## src/rtl/dac_serial_tx_if.sv

```systemverilog
// Bus between the equalizer back end and the DAC serializer.
// The sample strobe, word and status flags are grouped with the three DAC pins.
interface dac_serial_tx_if #(
  parameter int W = 16
);
  logic [W-1:0] ys;
  logic         start;
  logic         SYNC;
  logic         SCLK;
  logic         DIN;
  logic         busy;
  logic         done;
  logic         overrun;

  modport master (
    output ys, start,
    input  SYNC, SCLK, DIN, busy, done, overrun
  );

  modport slave (
    input  ys, start,
    output SYNC, SCLK, DIN, busy, done, overrun
  );
endinterface

```

## src/rtl/dac_serial_tx.sv

```systemverilog
// Serial output stage for a 12-bit SPI DAC (PmodDA2-class).
// Shifts each strobed word MSB-first with SYNC/SCLK/DIN.
// Holds one pending word so that a strobe arriving mid-frame is kept.
// All DAC pins and flags are registered copies of the next-state decode, so
// they change only on clk edges and never glitch.
module dac_serial_tx #(
  parameter int CLK_DIV = 2,
  parameter int W       = 16
) (
  input  logic             clk,
  input  logic             Reset,
  dac_serial_tx_if.slave   bus
);

  localparam int DW = (2 * CLK_DIV > 1) ? $clog2(2 * CLK_DIV) : 1;
  localparam int BW = (W > 1) ? $clog2(W) : 1;
  localparam logic [DW-1:0] DIV_LAST = DW'(2 * CLK_DIV - 1);
  localparam logic [DW-1:0] DIV_HALF = DW'(CLK_DIV);
  localparam logic [BW-1:0] BIT_LAST = BW'(W - 1);

  typedef enum logic [1:0] {IDLE, SHIFT, GAP} state_t;

  state_t         state_reg, state_next;
  logic [W-1:0]   shreg_reg, shreg_next;
  logic [W-1:0]   pend_reg, pend_next;
  logic           pend_valid_reg, pend_valid_next;
  logic [BW-1:0]  bitcnt_reg, bitcnt_next;
  logic [DW-1:0]  divcnt_reg, divcnt_next;
  logic           overrun_reg, overrun_next;
  logic           sync_reg, sclk_reg, din_reg, busy_reg, done_reg;
  logic           sync_next, sclk_next, din_next, busy_next, done_next;

  // State and output registers; an active-low reset aborts any frame in progress.
  always_ff @(posedge clk) begin
    if (!Reset) begin
      state_reg      <= IDLE;
      shreg_reg      <= '0;
      pend_reg       <= '0;
      pend_valid_reg <= 1'b0;
      bitcnt_reg     <= '0;
      divcnt_reg     <= '0;
      overrun_reg    <= 1'b0;
      sync_reg       <= 1'b1;
      sclk_reg       <= 1'b1;
      din_reg        <= 1'b0;
      busy_reg       <= 1'b0;
      done_reg       <= 1'b0;
    end else begin
      state_reg      <= state_next;
      shreg_reg      <= shreg_next;
      pend_reg       <= pend_next;
      pend_valid_reg <= pend_valid_next;
      bitcnt_reg     <= bitcnt_next;
      divcnt_reg     <= divcnt_next;
      overrun_reg    <= overrun_next;
      sync_reg       <= sync_next;
      sclk_reg       <= sclk_next;
      din_reg        <= din_next;
      busy_reg       <= busy_next;
      done_reg       <= done_next;
    end
  end

  // Next-state logic: frame sequencing, pending-word capture and pin decode.
  always_comb begin
    state_next      = state_reg;
    shreg_next      = shreg_reg;
    pend_next       = pend_reg;
    pend_valid_next = pend_valid_reg;
    bitcnt_next     = bitcnt_reg;
    divcnt_next     = divcnt_reg;
    overrun_next    = overrun_reg;

    case (state_reg)
      IDLE: begin
        if (bus.start) begin
          shreg_next  = bus.ys;
          bitcnt_next = '0;
          divcnt_next = '0;
          state_next  = SHIFT;
        end
      end
      SHIFT: begin
        if (divcnt_reg == DIV_LAST) begin
          divcnt_next = '0;
          if (bitcnt_reg == BIT_LAST) begin
            state_next = GAP;
          end else begin
            bitcnt_next = bitcnt_reg + 1'b1;
            shreg_next  = {shreg_reg[W-2:0], 1'b0};
          end
        end else begin
          divcnt_next = divcnt_reg + 1'b1;
        end
      end
      GAP: begin
        if (divcnt_reg == DIV_LAST) begin
          divcnt_next = '0;
          bitcnt_next = '0;
          if (pend_valid_reg) begin
            shreg_next      = pend_reg;
            pend_valid_next = 1'b0;
            state_next      = SHIFT;
          end else begin
            state_next = IDLE;
          end
        end else begin
          divcnt_next = divcnt_reg + 1'b1;
        end
      end
      default: state_next = IDLE;
    endcase

    // A strobe while busy always lands in the pending slot, even on the cycle
    // the slot is being drained, so the older pending word goes out first.
    if (bus.start && (state_reg != IDLE)) begin
      pend_next       = bus.ys;
      pend_valid_next = 1'b1;
      if (pend_valid_reg) begin
        overrun_next = 1'b1;
      end
    end

    sync_next = (state_next != SHIFT);
    sclk_next = (state_next != SHIFT) || (divcnt_next < DIV_HALF);
    din_next  = (state_next == SHIFT) ? shreg_next[W-1] : 1'b0;
    busy_next = (state_next != IDLE);
    done_next = (state_next == GAP) && (divcnt_next == DIV_LAST);
  end

  assign bus.SYNC    = sync_reg;
  assign bus.SCLK    = sclk_reg;
  assign bus.DIN     = din_reg;
  assign bus.busy    = busy_reg;
  assign bus.done    = done_reg;
  assign bus.overrun = overrun_reg;

endmodule

```

## src/flat_wrapper.sv

```systemverilog
// flat-port wrapper written by rule: the top's interface ports become plain ports
module dac_serial_tx_flat 
#(
  parameter int CLK_DIV = 2,
  parameter int W       = 16
)
  (clk, Reset, bus_ys, bus_start, bus_SYNC, bus_SCLK, bus_DIN, bus_busy, bus_done, bus_overrun);
  dac_serial_tx_if #(.W(W)) bus_i ();
  input  logic clk;
  input  logic Reset;
  input wire logic [$bits(bus_i.ys)-1:0] bus_ys;
  input wire logic [$bits(bus_i.start)-1:0] bus_start;
  output wire logic [$bits(bus_i.SYNC)-1:0] bus_SYNC;
  output wire logic [$bits(bus_i.SCLK)-1:0] bus_SCLK;
  output wire logic [$bits(bus_i.DIN)-1:0] bus_DIN;
  output wire logic [$bits(bus_i.busy)-1:0] bus_busy;
  output wire logic [$bits(bus_i.done)-1:0] bus_done;
  output wire logic [$bits(bus_i.overrun)-1:0] bus_overrun;
  assign bus_i.ys = bus_ys;
  assign bus_i.start = bus_start;
  assign bus_SYNC = bus_i.SYNC;
  assign bus_SCLK = bus_i.SCLK;
  assign bus_DIN = bus_i.DIN;
  assign bus_busy = bus_i.busy;
  assign bus_done = bus_i.done;
  assign bus_overrun = bus_i.overrun;
  dac_serial_tx #(.CLK_DIV(CLK_DIV), .W(W)) u_core (.clk(clk), .Reset(Reset), .bus(bus_i));
endmodule
```

## config.mk

```make
export PLATFORM = ihp-sg13g2
export DESIGN_NAME = dac_serial_tx_flat
export DESIGN_NICKNAME = d
export VERILOG_FILES = /design/src/rtl/dac_serial_tx_if.sv /design/src/rtl/dac_serial_tx.sv /design/src/flat_wrapper.sv
export SDC_FILE = /design/constraint.sdc
export NUM_CORES = 1
export LEC_CHECK = 0
export ABC_AREA = 1
export CAP_MARGIN = 15
export CELL_PAD_IN_SITES_DETAIL_PLACEMENT = 1
export CELL_PAD_IN_SITES_GLOBAL_PLACEMENT = 1
export CORE_MARGIN = 18
export CORE_UTILIZATION = 30
export CTS_CLUSTER_DIAMETER = 80
export DETAILED_ROUTE_END_ITERATION = 8
export DONT_BUFFER_PORTS = 1
export PLACE_DENSITY = 0.58
export SLEW_MARGIN = 10
export SYNTH_ARGS = -nofsm -noshare
export SYNTH_HDL_FRONTEND = slang
export SYNTH_SLANG_ARGS = --single-unit
```

## constraint.sdc

```tcl
create_clock -name clk -period 1 [get_ports clk]
set_input_delay 0.1 -clock clk [delete_from_list [all_inputs] [get_ports clk]]
set_output_delay 0.1 -clock clk [all_outputs]
set_load 0.02 [all_outputs]
```

Word level (Yosys, flattened, before mapping)

Index checks and enable logic that the tools add are counted.
W data, S select, Z words.

Input port bits: 19
Output and inout bits: 6
Logic and storage cells: 67
Flip-flop bits (word level): 47

Add/sub/neg operators: 2
Eq/ne operators: 13
$lt $le $gt $ge: 1
Multiplexer cells: 23
Reduce and logical (&&, ||, !) cells: 15

Operator list:

| operator              | number |
|---|---|
| $mux W16              | 5 |
| $pmux W16 S3          | 1 |
| $mux W4               | 4 |
| $mux W2               | 6 |
| $pmux W4 S3           | 1 |
| $eq A2 B2 Y1 const B  | 4 |
| $ne A2 B1 Y1 const B  | 4 |
| $reduce_bool A2 Y1    | 4 |
| $pmux W2 S3           | 1 |
| $reduce_and A2 Y1     | 3 |
| $reduce_and A6 Y1     | 1 |
| $reduce_and A5 Y1     | 1 |
| $add A4 B1 Y4 const B | 1 |
| $eq A2 B1 Y1 const B  | 2 |
| $eq A4 B4 Y1 const B  | 1 |
| $mux W1               | 4 |
| $ne A2 B2 Y1 const B  | 2 |
| $pmux W2 S2           | 1 |
| $reduce_bool A3 Y1    | 1 |
| $add A2 B1 Y2 const B | 1 |
| $logic_and A1 B1 Y1   | 2 |
| $logic_not A2 Y1      | 1 |
| $lt A2 B2 Y1 const B  | 1 |
| $reduce_or A2 Y1      | 1 |
| $logic_or A1 B1 Y1    | 1 |

Longest topological paths before layout

Gate-level depths: netlist of the first run.

Word-level depth: 6
Depth in mapped cells: 9
Gate-level depth less buffers: 9

Worst setup path after synthesis of the first run

Ideal clock, no wire load.

Path kind: reg-to-reg
Start: register u_core.state_reg[0]
End: register u_core.shreg_reg[0]
Setup time: 0.125 ns
Required time: 0.875 ns
Period minus slack after synthesis: 0.916 ns
Stages on the path, launching flop included: 8
Path slack: 0.084 ns
Buffers on the path: 2
Arrival: 0.791 ns
Cell sequence: dfrbpq_1 xnor2_1 a21oi_2 nand3_1 buf_4 buf_16 nand2_2 a21oi_2

Longest elaborated chain between the ends: 3
Elaborated cells on any way between the ends: 11
Classes of those cells: 7 x eq/ne; 1 x mux; 3 x reduce/logical

Ends and longest elaborated chain:

| element                                        | RTL line            | RTL |
|---|---|---|
| start, declared                                | dac_serial_tx.sv:23 | `state_t state_reg, state_next;` |
| start signal, assigned                         | dac_serial_tx.sv:49 | `state_reg <= state_next;` |
| $eq A2 B2 Y1 (tied with other cells)           | dac_serial_tx.sv:74 | `case (state_reg)` |
| $ne A2 B1 Y1 (no line) (tied with other cells) | -                   |  |
| $reduce_and A6 Y1 (no line)                    | -                   |  |
| end signal, assigned                           | dac_serial_tx.sv:50 | `shreg_reg <= shreg_next;` |
| end, declared                                  | dac_serial_tx.sv:24 | `logic [W-1:0] shreg_reg, shreg_next;` |

Several ways; a longest one is shown, not always the timed one.
A chain may end at the register's enable or synchronous reset.

Worst setup path after layout of the first run

Start: register u_core.divcnt_reg[1]
End: register u_core.bitcnt_reg[0]

Longest elaborated chain between the ends: 3
Elaborated cells on any way between the ends: 4
Classes of those cells: 3 x eq/ne; 1 x reduce/logical

Ends and longest elaborated chain:

| element                       | RTL line                                 | RTL |
|---|---|---|
| start, declared               | dac_serial_tx.sv:28                      | `logic [DW-1:0] divcnt_reg, divcnt_next;` |
| start signal, assigned        | dac_serial_tx.sv:54                      | `divcnt_reg <= divcnt_next;` |
| $eq A2 B2 Y1 *                | dac_serial_tx.sv:84, dac_serial_tx.sv:97 |  |
| $ne A2 B1 Y1 (no line)        | -                                        |  |
| $reduce_and A5 Y1 (no line) * | -                                        |  |
| end signal, assigned          | dac_serial_tx.sv:53                      | `bitcnt_reg <= bitcnt_next;` |
| end, declared                 | dac_serial_tx.sv:27                      | `logic [BW-1:0] bitcnt_reg, bitcnt_next;` |

Every way passes the cells marked *; elsewhere a longest branch is shown, timed or not.

==> out/metrics.csv, run 1 <==
metric,value,unit
startpoint_type,register,
worstMarginPinSlew,0.230,ns
critPathLaunch,u_core.divcnt_reg[1]$_SDFF_PN0_,
ios,25,
die_area,24800,µm²
initial_utilization,31.2,%
power_density,675,nW/µm²
grt_start_max_net_pins,17,
finalMaxSlewViolations,0,
crit_cells,9,
antenna_cells,0,
finalCritPeriodShare,104,%
cpMostUsedCell,nor2_2,
path_max_fanout,6,
total_power,3.94,mW
cts_buffers,9,
drcViolationCount,0,
drive_above_1_share,23.4,%
crit_arrival,1.16,ns
wl,9370,µm
cp-end-kind,register,
final_area,5840,µm²
clkLatencyLatePin,0.23,ns
worstPathRequired,1.12,ns
fin_nets,431,
synthCells,286,
area_growth,32.1,%
hold_class,input port to register,
clock.fmax,960,MHz
post-dp-hpwl,6400,µm
rr_startpoint,u_core.divcnt_reg[1]$_SDFF_PN0_,
final_cell_mix,"47 x tiehi, 42 x buf_1, 42 x dfrbpq_1",
drt_first_iter_violations,101,
postPlaceCellArea,5070,µm²
viasPerCell,5.12,
yosys_warnings,1,
crit_type,register to register,
hold_viol,0,
setup_tns,-0.102,ns
critPathCapture,u_core.bitcnt_reg[0]$_SDFFE_PN0P_,
htreeDepth,3,
wire_per_inst,22.8,µm
ys_ff_latch,47,
layout_min_cycle_time,1.04,ns
yosysUniqueCellTypes,23,
cts_tree,built,
via_count,2105,
grt_pass1_vias,2243,
drv_fanout,0,
num_rows,31,
finalSetupViolations,8,
cts_root_buf,buf_4,
grt_usage,5.15,%
final_util,41.2,%
whs_path_depth,2,
worst-r2r-cell-count,9,
p_leak,514,nW
core_area,14200,µm²
fin_ws,-0.0415,ns
avgSynthCellArea,15.5,µm²
die_x,157,µm
rsz0062_at_grt,true,
fin_hold_ws,0.0213,ns
max_stage_delay,0.20,ns
violations,negative setup slack,
clk_pin_slew,0.05,ns
place_congestion,0.455,
syn_area,4420,µm²
numClockSinks,47,
first_pass_iters,4,
fp.dieH,157,µm
cpLargestDelayFamily,simple AND/OR/NAND/NOR gates,
worst-path-buf-inv,3,
max_slew_margin,90.8,%
r2r_slack,-0.04,ns
status,"finished, violations left",
maxCapViolCount,0,
clock_path_buffers,2,
ant_nets,0,
nFillCells,1025,
antenna_found_initial,0,
slowest_stage,dfrbpq_2,
grt_overflow,0,
crit_chain,"nand2_2, buf_1, nor2_2, buf_8, nor2_1, nor2_2, buf_2, a21oi_2, nor2b_1",
taps,0,
grt_pass1_wl,14300,µm
r2r-end,u_core.bitcnt_reg[0]$_SDFFE_PN0P_,
port_buffers,0,
final_common_cell,tiehi,
irDropWorstVdd,7.26,mV
skew,0.00619,ns
synth_seq_area_share,52.1,%
==> metrics by stage <==
stage / setup slack [ns] / instances
detailed placement: -0.0306 / 364
floorplan: 0.0842 / 332
global route: -0.120 / 411
CTS: -0.0140 / 392
global placement: -0.0323 / 364
finish: -0.0415 / 411
==> how the worst min path moves through the flow <==
stage / from / to / slack [ns]
2_1_floorplan: bus_ys[0] / u_core.pend_reg[0]$_SDFFE_PN0P_ / 0.20
3_3_place_gp: bus_ys[0] / u_core.pend_reg[0]$_SDFFE_PN0P_ / 0.20
3_5_place_dp: bus_ys[0] / u_core.pend_reg[0]$_SDFFE_PN0P_ / 0.21
4_1_cts: bus_ys[2] / u_core.pend_reg[2]$_SDFFE_PN0P_ / 0.003
5_1_grt: bus_ys[12] / u_core.pend_reg[12]$_SDFFE_PN0P_ / 0.01
6_report: bus_ys[12] / u_core.pend_reg[12]$_SDFFE_PN0P_ / 0.02
==> worst reg2reg max path: stages (launching register included) <==
cell and delay (ns):
dfrbpq_2 0.20, nand2_2 0.09, buf_1 0.10, nor2_2 0.06, buf_8 0.09, nor2_1 0.04, nor2_2 0.09, buf_2 0.12
a21oi_2 0.05, nor2b_1 0.08
==> kinds of logic (layout without fill, tap and decap cells) <==
family,Yosys count,after routing,share of synthesized area [%]
other,1,47,0.164
and+or+nand+nor,107,107,21.1
DFF,47,47,52.1
xor gates and xnor gates,1,1,0.328
AOI/OAI and AO/OA,76,76,17.3
buffers and inverters,54,133,9.07
==> area by class of cell <==
type / instances / area, µm² / area share [%]
Sequential cell: 47 / 2310 / 39.6
Multi-Input combinational cell: 184 / 1790 / 30.7
Timing Repair Buffer: 82 / 1020 / 17.5
Tie cell: 47 / 341 / 5.84
Inverter: 41 / 236 / 4.04
Clock buffer: 9 / 131 / 2.24
Clock inverter: 1 / 5.44 / 0.0932
==> where the power goes <==
part / internal, mW / switching, mW / total (mW)
registers: 2.66 / 0.0447 / 2.71
clock network: 0.335 / 0.441 / 0.776
logic: 0.218 / 0.243 / 0.460
==> Yosys cell counts, drive strengths merged <==
| library cell | n | area (µm²) |
|---|---|---|
| nand3 | 21 | 191 |
| nor2 | 20 | 171 |
| nor2b | 14 | 127 |
| o21ai | 32 | 290 |
| dfrbpq | 47 | 2300 |
| inv | 41 | 232 |
| a22oi | 2 | 21.7 |
| buf | 13 | 169 |
| nand2 | 48 | 406 |
| nor4 | 1 | 10.9 |
| a21oi | 42 | 452 |
| nand2b | 3 | 27.2 |
| tiehi | 1 | 7.26 |
| xnor2 | 1 | 14.5 |
==> repair_timing <==
item	in CTS	in global routing
endpoints found under the hold margin	20	5
setup buffers	6	12
pin swaps	11	19
gates resized for setup	8	30
endpoints found under the setup margin	15	33
hold buffers	12	5
==> routing by layer <==
layer / vias to the layer above / wire length (µm) / global-route usage (%)
Metal3: 10 / 4370 / 8.93
Metal4: 0 / 70 / 0
Metal2: 932 / 4930 / 12.0
Metal5: - / 0 / 0
Metal1: 1163 / - / -
(Power assumes the default switching activity.)
==> run 2, diff against run 1 <==
PLACE_DENSITY = 0.55   (was 0.58)
==> run 2 against run 1 <==
The run still ends with negative setup slack unresolved. Sequential power about the same. Routed wire length decreased by 0.56%. Critical path depth decreased by 2. First-iteration DRC count decreased by 44%. Non-clock buffer count decreased by 5. Utilization decreased by 0.82 points. Worst setup slack improved by 0.0035 ns. Largest power group unchanged. Highest routed layer unchanged.
==> out/metrics.csv, run 2 (synthesis results as in run 1) <==
metric,value,unit,change
grt_overflow,0,,unchanged
cp-end-kind,register,,unchanged
final_cell_mix,"47 x tiehi, 44 x dfrbpq_1, 36 x inv_1",,"was 47 x tiehi, 42 x buf_1, 42 x dfrbpq_1"
wl,9320,µm,was 9370 µm
die_area,24800,µm²,unchanged
finalMaxSlewViolations,0,,unchanged
cpMostUsedCell,buf_1,,was nor2_2
clkLatencyLatePin,0.24,ns,was 0.23 ns
path_max_fanout,4,,was 6
grt_pass1_vias,2323,,was 2243
ant_nets,0,,unchanged
fin_ws,-0.0380,ns,was -0.0415 ns
irDropWorstVdd,5.71,mV,was 7.26 mV
max_stage_delay,0.20,ns,about the same
fp.dieH,157,µm,unchanged
worstPathRequired,1.12,ns,about the same
clock.fmax,963,MHz,was 960 MHz
nFillCells,1037,,was 1025
drv_fanout,0,,unchanged
slowest_stage,dfrbpq_2,,unchanged
final_common_cell,tiehi,,unchanged
clk_pin_slew,0.06,ns,was 0.05 ns
antenna_found_initial,0,,unchanged
crit_type,register to register,,unchanged
num_rows,31,,unchanged
antenna_cells,0,,unchanged
finalCritPeriodShare,104,%,about the same
clock_path_buffers,2,,unchanged
drcViolationCount,0,,unchanged
postPlaceCellArea,5030,µm²,was 5070 µm²
hold_class,input port to register,,unchanged
taps,0,,unchanged
grt_pass1_wl,14500,µm,was 14300 µm
ios,25,,unchanged
final_area,5720,µm²,was 5840 µm²
crit_arrival,1.16,ns,about the same
port_buffers,0,,unchanged
p_leak,519,nW,was 514 nW
rsz0062_at_grt,true,,unchanged
core_area,14200,µm²,unchanged
setup_tns,-0.256,ns,was -0.102 ns
layout_min_cycle_time,1.04,ns,about the same
wire_per_inst,22.9,µm,was 22.8 µm
viasPerCell,5.10,,was 5.12
via_count,2070,,was 2105
skew,0.0104,ns,was 0.00619 ns
initial_utilization,31.2,%,unchanged
grt_start_max_net_pins,16,,was 17
post-dp-hpwl,6480,µm,was 6400 µm
status,"finished, violations left",,unchanged
hold_viol,0,,unchanged
maxCapViolCount,0,,unchanged
die_x,157,µm,unchanged
cts_buffers,9,,unchanged
fin_hold_ws,0.000298,ns,was 0.0213 ns
first_pass_iters,4,,unchanged
power_density,681,nW/µm²,was 675 nW/µm²
cts_tree,built,,unchanged
violations,negative setup slack,,unchanged
grt_usage,5.35,%,was 5.15%
crit_chain,"nand2_2, buf_1, nor2_2, buf_1, nand3_1, nor2b_1, a21oi_1",,"was nand2_2, buf_1, nor2_2, buf_8, nor2_1, nor2_2, buf_2, a21oi_2, nor2b_1"
fin_nets,426,,was 431
numClockSinks,47,,unchanged
area_growth,29.5,%,was 32.1%
drive_above_1_share,22.9,%,was 23.4%
place_congestion,0.468,,was 0.455
finalSetupViolations,17,,was 8
startpoint_type,register,,unchanged
worstMarginPinSlew,0.259,ns,was 0.230 ns
drt_first_iter_violations,57,,was 101
cts_root_buf,buf_4,,unchanged
htreeDepth,3,,unchanged
max_slew_margin,89.7,%,was 90.8%
run 2: cell type report:
cell class | count | area, µm² | share of cell area (%)
flip-flops and latches | 47 | 2310 | 40.3
multi-input cells | 184 | 1770 | 30.8
repair buffers | 77 | 936 | 16.4
tie cells | 47 | 341 | 5.96
inverters | 41 | 238 | 4.15
clock buffers | 9 | 131 | 2.28
clock inverters | 1 | 5.44 | 0.0951
run 2: worst max-delay path, delay by kind of cell (launching register included):
kind / cells / cell delay, ns
compound gates: 1 / 0.07
simple gates: 4 / 0.42
flops: 1 / 0.20
buf+inv: 2 / 0.22
run 2: layer usage:
metal / vias to the layer above / GRT usage, % / routed length, µm
Metal1: 1152 / - / -
Metal2: 902 / 13.3 / 5250
Metal3: 16 / 8.60 / 3990
Metal4: 0 / 0 / 73
Metal5: - / 0 / 0
run 2: worst paths after layout:
path,startpoint,endpoint,slack [ns],depth (start not counted)
setup / recovery,u_core.divcnt_reg[1]$_SDFF_PN0_,u_core.shreg_reg[15]$_SDFF_PN0_,-0.04,7
hold / removal,bus_ys[13],u_core.pend_reg[13]$_SDFFE_PN0P_,0.0003,2
setup reg to reg,u_core.divcnt_reg[1]$_SDFF_PN0_,u_core.shreg_reg[15]$_SDFF_PN0_,-0.04,7
hold reg to reg,u_core.bitcnt_reg[3]$_SDFFE_PN0P_,u_core.bitcnt_reg[3]$_SDFFE_PN0P_,0.30,2
run 2: per-stage QoR:
stage               power (mW)  cells  util, %  setup WS, ns
detailed placement        3.06    361     35.5       -0.0678
global route              4.06    406     40.4        -0.133
finish                    3.90    406     40.4       -0.0380
floorplan                 2.96    332        -        0.0842
global placement          3.05    361     35.5       -0.0329
CTS                       3.89    391     38.6       -0.0398
run 2: power breakdown:
part           total, mW  switching (mW)  internal (mW)
sequential          2.70          0.0433           2.66
combinational      0.406           0.228          0.177
clock              0.788           0.453          0.335
total               3.90           0.724           3.17
run 2: timing repair:
| action | in CTS | in global routing |
|---|---|---|
| hold endpoints to repair | 20 | 4 |
| gates resized for setup | 8 | 23 |
| setup buffers | 7 | 10 |
| endpoints found under the setup margin | 32 | 39 |
| pin swaps | 7 | 18 |
| hold buffers | 13 | 4 |
==> run 3, diff against run 2 <==
CORE_UTILIZATION = 45   (was 30)
HOLD_SLACK_MARGIN = 0.08   (was default)
PLACE_DENSITY = 0.77   (was 0.55)
==> run 3 against run 2 <==
Sequential power hardly changed. Global-route usage rose by 1.2 points. Utilization increased by 18 points. The flow finishes with violations (max-fanout violations, negative setup slack). Non-clock buffer count is 19 lower. Register-to-register slack about the same. Sequential share of layout area increased by 2.0 points. Power is 2.0% lower. First-iteration DRC count increased by 74%. Final cell count decreased by 4.7%. Routed wire length down 9.8%. Die area decreased by 26%.
==> out/metrics.csv, run 3 (synthesis results as in run 1) <==
metric,value,unit,change
irDropWorstVdd,6.69,mV,was 5.71 mV
via_count,2017,,was 2070
dp.cells,350,,was 361
post-dp-hpwl,6180,µm,was 6480 µm
finalSetupViolations,8,,was 17
clock.fmax,977,MHz,was 963 MHz
hold_class,input port to register,,unchanged
path_max_fanout,6,,was 4
maxCapViolCount,0,,unchanged
wl,8400,µm,was 9320 µm
clock_path_buffers,2,,unchanged
p_leak,234,nW,was 519 nW
max_slew_margin,81.3,%,was 89.7%
dr_wl_metal4,276,µm,was 73 µm
drcViolationCount,0,,unchanged
hold_viol,0,,unchanged
grt_overflow,0,,unchanged
htreeDepth,3,,unchanged
clk_pin_slew,0.05,ns,was 0.06 ns
pwr-share-comb,9.6,%,was 10.4%
grt_usage,6.57,%,was 5.35%
worstMarginPinSlew,0.470,ns,was 0.259 ns
cp-end-kind,register,,unchanged
num_rows,25,,was 31
place_congestion,0.467,,was 0.468
crit_type,register to register,,unchanged
p_clk_share,19.4,%,was 20.2%
swShare,17.5,%,was 18.6%
cts_root_buf,buf_4,,unchanged
drv_fanout,1,,was 0
status,"finished, violations left",,unchanged
metal3_length,3440,µm,was 3990 µm
nFillCells,631,,was 1037
first_pass_iters,4,,unchanged
ios,25,,unchanged
p_int,3.15,mW,was 3.17 mW
final_cell_mix,"47 x tiehi, 43 x dfrbpq_1, 39 x inv_1",,"was 47 x tiehi, 44 x dfrbpq_1, 36 x inv_1"
die_area,18300,µm²,was 24800 µm²
finalMaxSlewViolations,0,,unchanged
seq_area,2310,µm²,about the same
fin_ws,-0.0240,ns,was -0.0380 ns
antenna_cells,0,,unchanged
layout_min_cycle_time,1.02,ns,was 1.04 ns
die_x,135,µm,was 157 µm
viasPerCell,5.21,,was 5.10
drive_above_1_share,21.7,%,was 22.9%
numClockSinks,47,,unchanged
antenna_found_initial,0,,unchanged
startpoint_type,register,,unchanged
fp.dieH,135,µm,was 157 µm
crit_arrival,1.13,ns,was 1.16 ns
total_power,3.82,mW,was 3.90 mW
final_common_cell,tiehi,,unchanged
wl_metal2,4690,µm,was 5250 µm
core_area,9340,µm²,was 14200 µm²
cts_buffers,9,,unchanged
multi_input_area,1760,µm²,was 1770 µm²
skew,0.00520,ns,was 0.0104 ns
switchingPower,0.670,mW,was 0.724 mW
cts_tree,built,,unchanged
worstPathRequired,1.10,ns,was 1.12 ns
ant_nets,0,,unchanged
violations,"max-fanout violations, negative setup slack",,was negative setup slack
finalCritPeriodShare,102,%,was 104%
port_buffers,0,,unchanged
rsz0062_at_grt,true,,unchanged
drt_first_iter_violations,99,,was 57
clkLatencyLatePin,0.23,ns,was 0.24 ns
wire_per_inst,21.7,µm,was 22.9 µm
final_cells,387,,was 406
area_growth,23.4,%,was 29.5%
initial_utilization,47.3,%,was 31.2%
grt_pass1_vias,2152,,was 2323
grt_pass1_wl,13300,µm,was 14500 µm
power_density,700,nW/µm²,was 681 nW/µm²
taps,0,,unchanged
seqPwrFrac,71.0,%,was 69.4%
grt_start_max_net_pins,22,,was 16
fin_nets,407,,was 426
[run 3: power by group through the flow]
stage	sequential (mW)	clock [mW]	combinational, mW
floorplan	2.73	0	0.234
global placement	2.74	0	0.284
detailed placement	2.74	0	0.293
CTS	2.71	0.781	0.325
global route	2.71	0.853	0.415
finish	2.71	0.742	0.367
[run 3: metrics by stage]
stage / hold WS [ns] / util [%] / instance area (µm²) / setup WS (ns) / setup TNS, ns
after floorplan: 0.199 / - / 4760 / 0.0842 / 0
after global placement: 0.200 / 52.1 / 4870 / -0.000897 / -0.000897
after detailed placement: 0.205 / 52.1 / 4870 / -0.0908 / -0.863
after CTS: -0.0419 / 56.1 / 5240 / -0.0298 / -0.117
after global routing: 0.0906 / 58.4 / 5460 / -0.115 / -2.10
final: 0.0969 / 58.4 / 5460 / -0.0240 / -0.0876
[run 3: final cells by class]
class / count / area share, %
multi-input combinational: 184 / 32.3
clock inverter: 1 / 0.0997
inverter: 41 / 4.26
tie: 47 / 6.25
clock buffer: 9 / 2.39
timing repair buffer: 58 / 12.4
sequential: 47 / 42.3
[run 3: routing by layer]
metal | track usage, % | share of wire, %
Metal2 | 17.7 | 56
Metal3 | 9.53 | 41
Metal4 | 0 | 3.3
Metal5 | 0 | 0
[run 3: critical path: stages (launching register included)]
cell and delay [ns]:
dfrbpq_2 0.20, nand2_2 0.10, nor2_2 0.14, buf_2 0.15, nand3_1 0.11, nor2b_1 0.12, a21oi_1 0.08
[run 3: worst paths after layout]
| check | cells past startpoint | from | to | slack, ns |
|---|---|---|---|---|
| max | 6 | u_core.divcnt_reg[1]$_SDFF_PN0_ | u_core.bus.DIN$_SDFF_PN0_ | -0.02 |
| min | 4 | bus_ys[11] | u_core.shreg_reg[11]$_SDFFE_PN0P_ | 0.1 |
| max reg2reg | 6 | u_core.divcnt_reg[1]$_SDFF_PN0_ | u_core.bus.DIN$_SDFF_PN0_ | -0.02 |
| min reg2reg | 2 | u_core.bitcnt_reg[1]$_SDFFE_PN0P_ | u_core.bitcnt_reg[1]$_SDFFE_PN0P_ | 0.30 |
[run 3: repair_timing]
action,CTS,global route
setup endpoints to repair,22,28
setup buffers,8,3
resized for setup,8,17
pin swaps,8,9
hold buffers,9,9
hold endpoints to repair,28,24
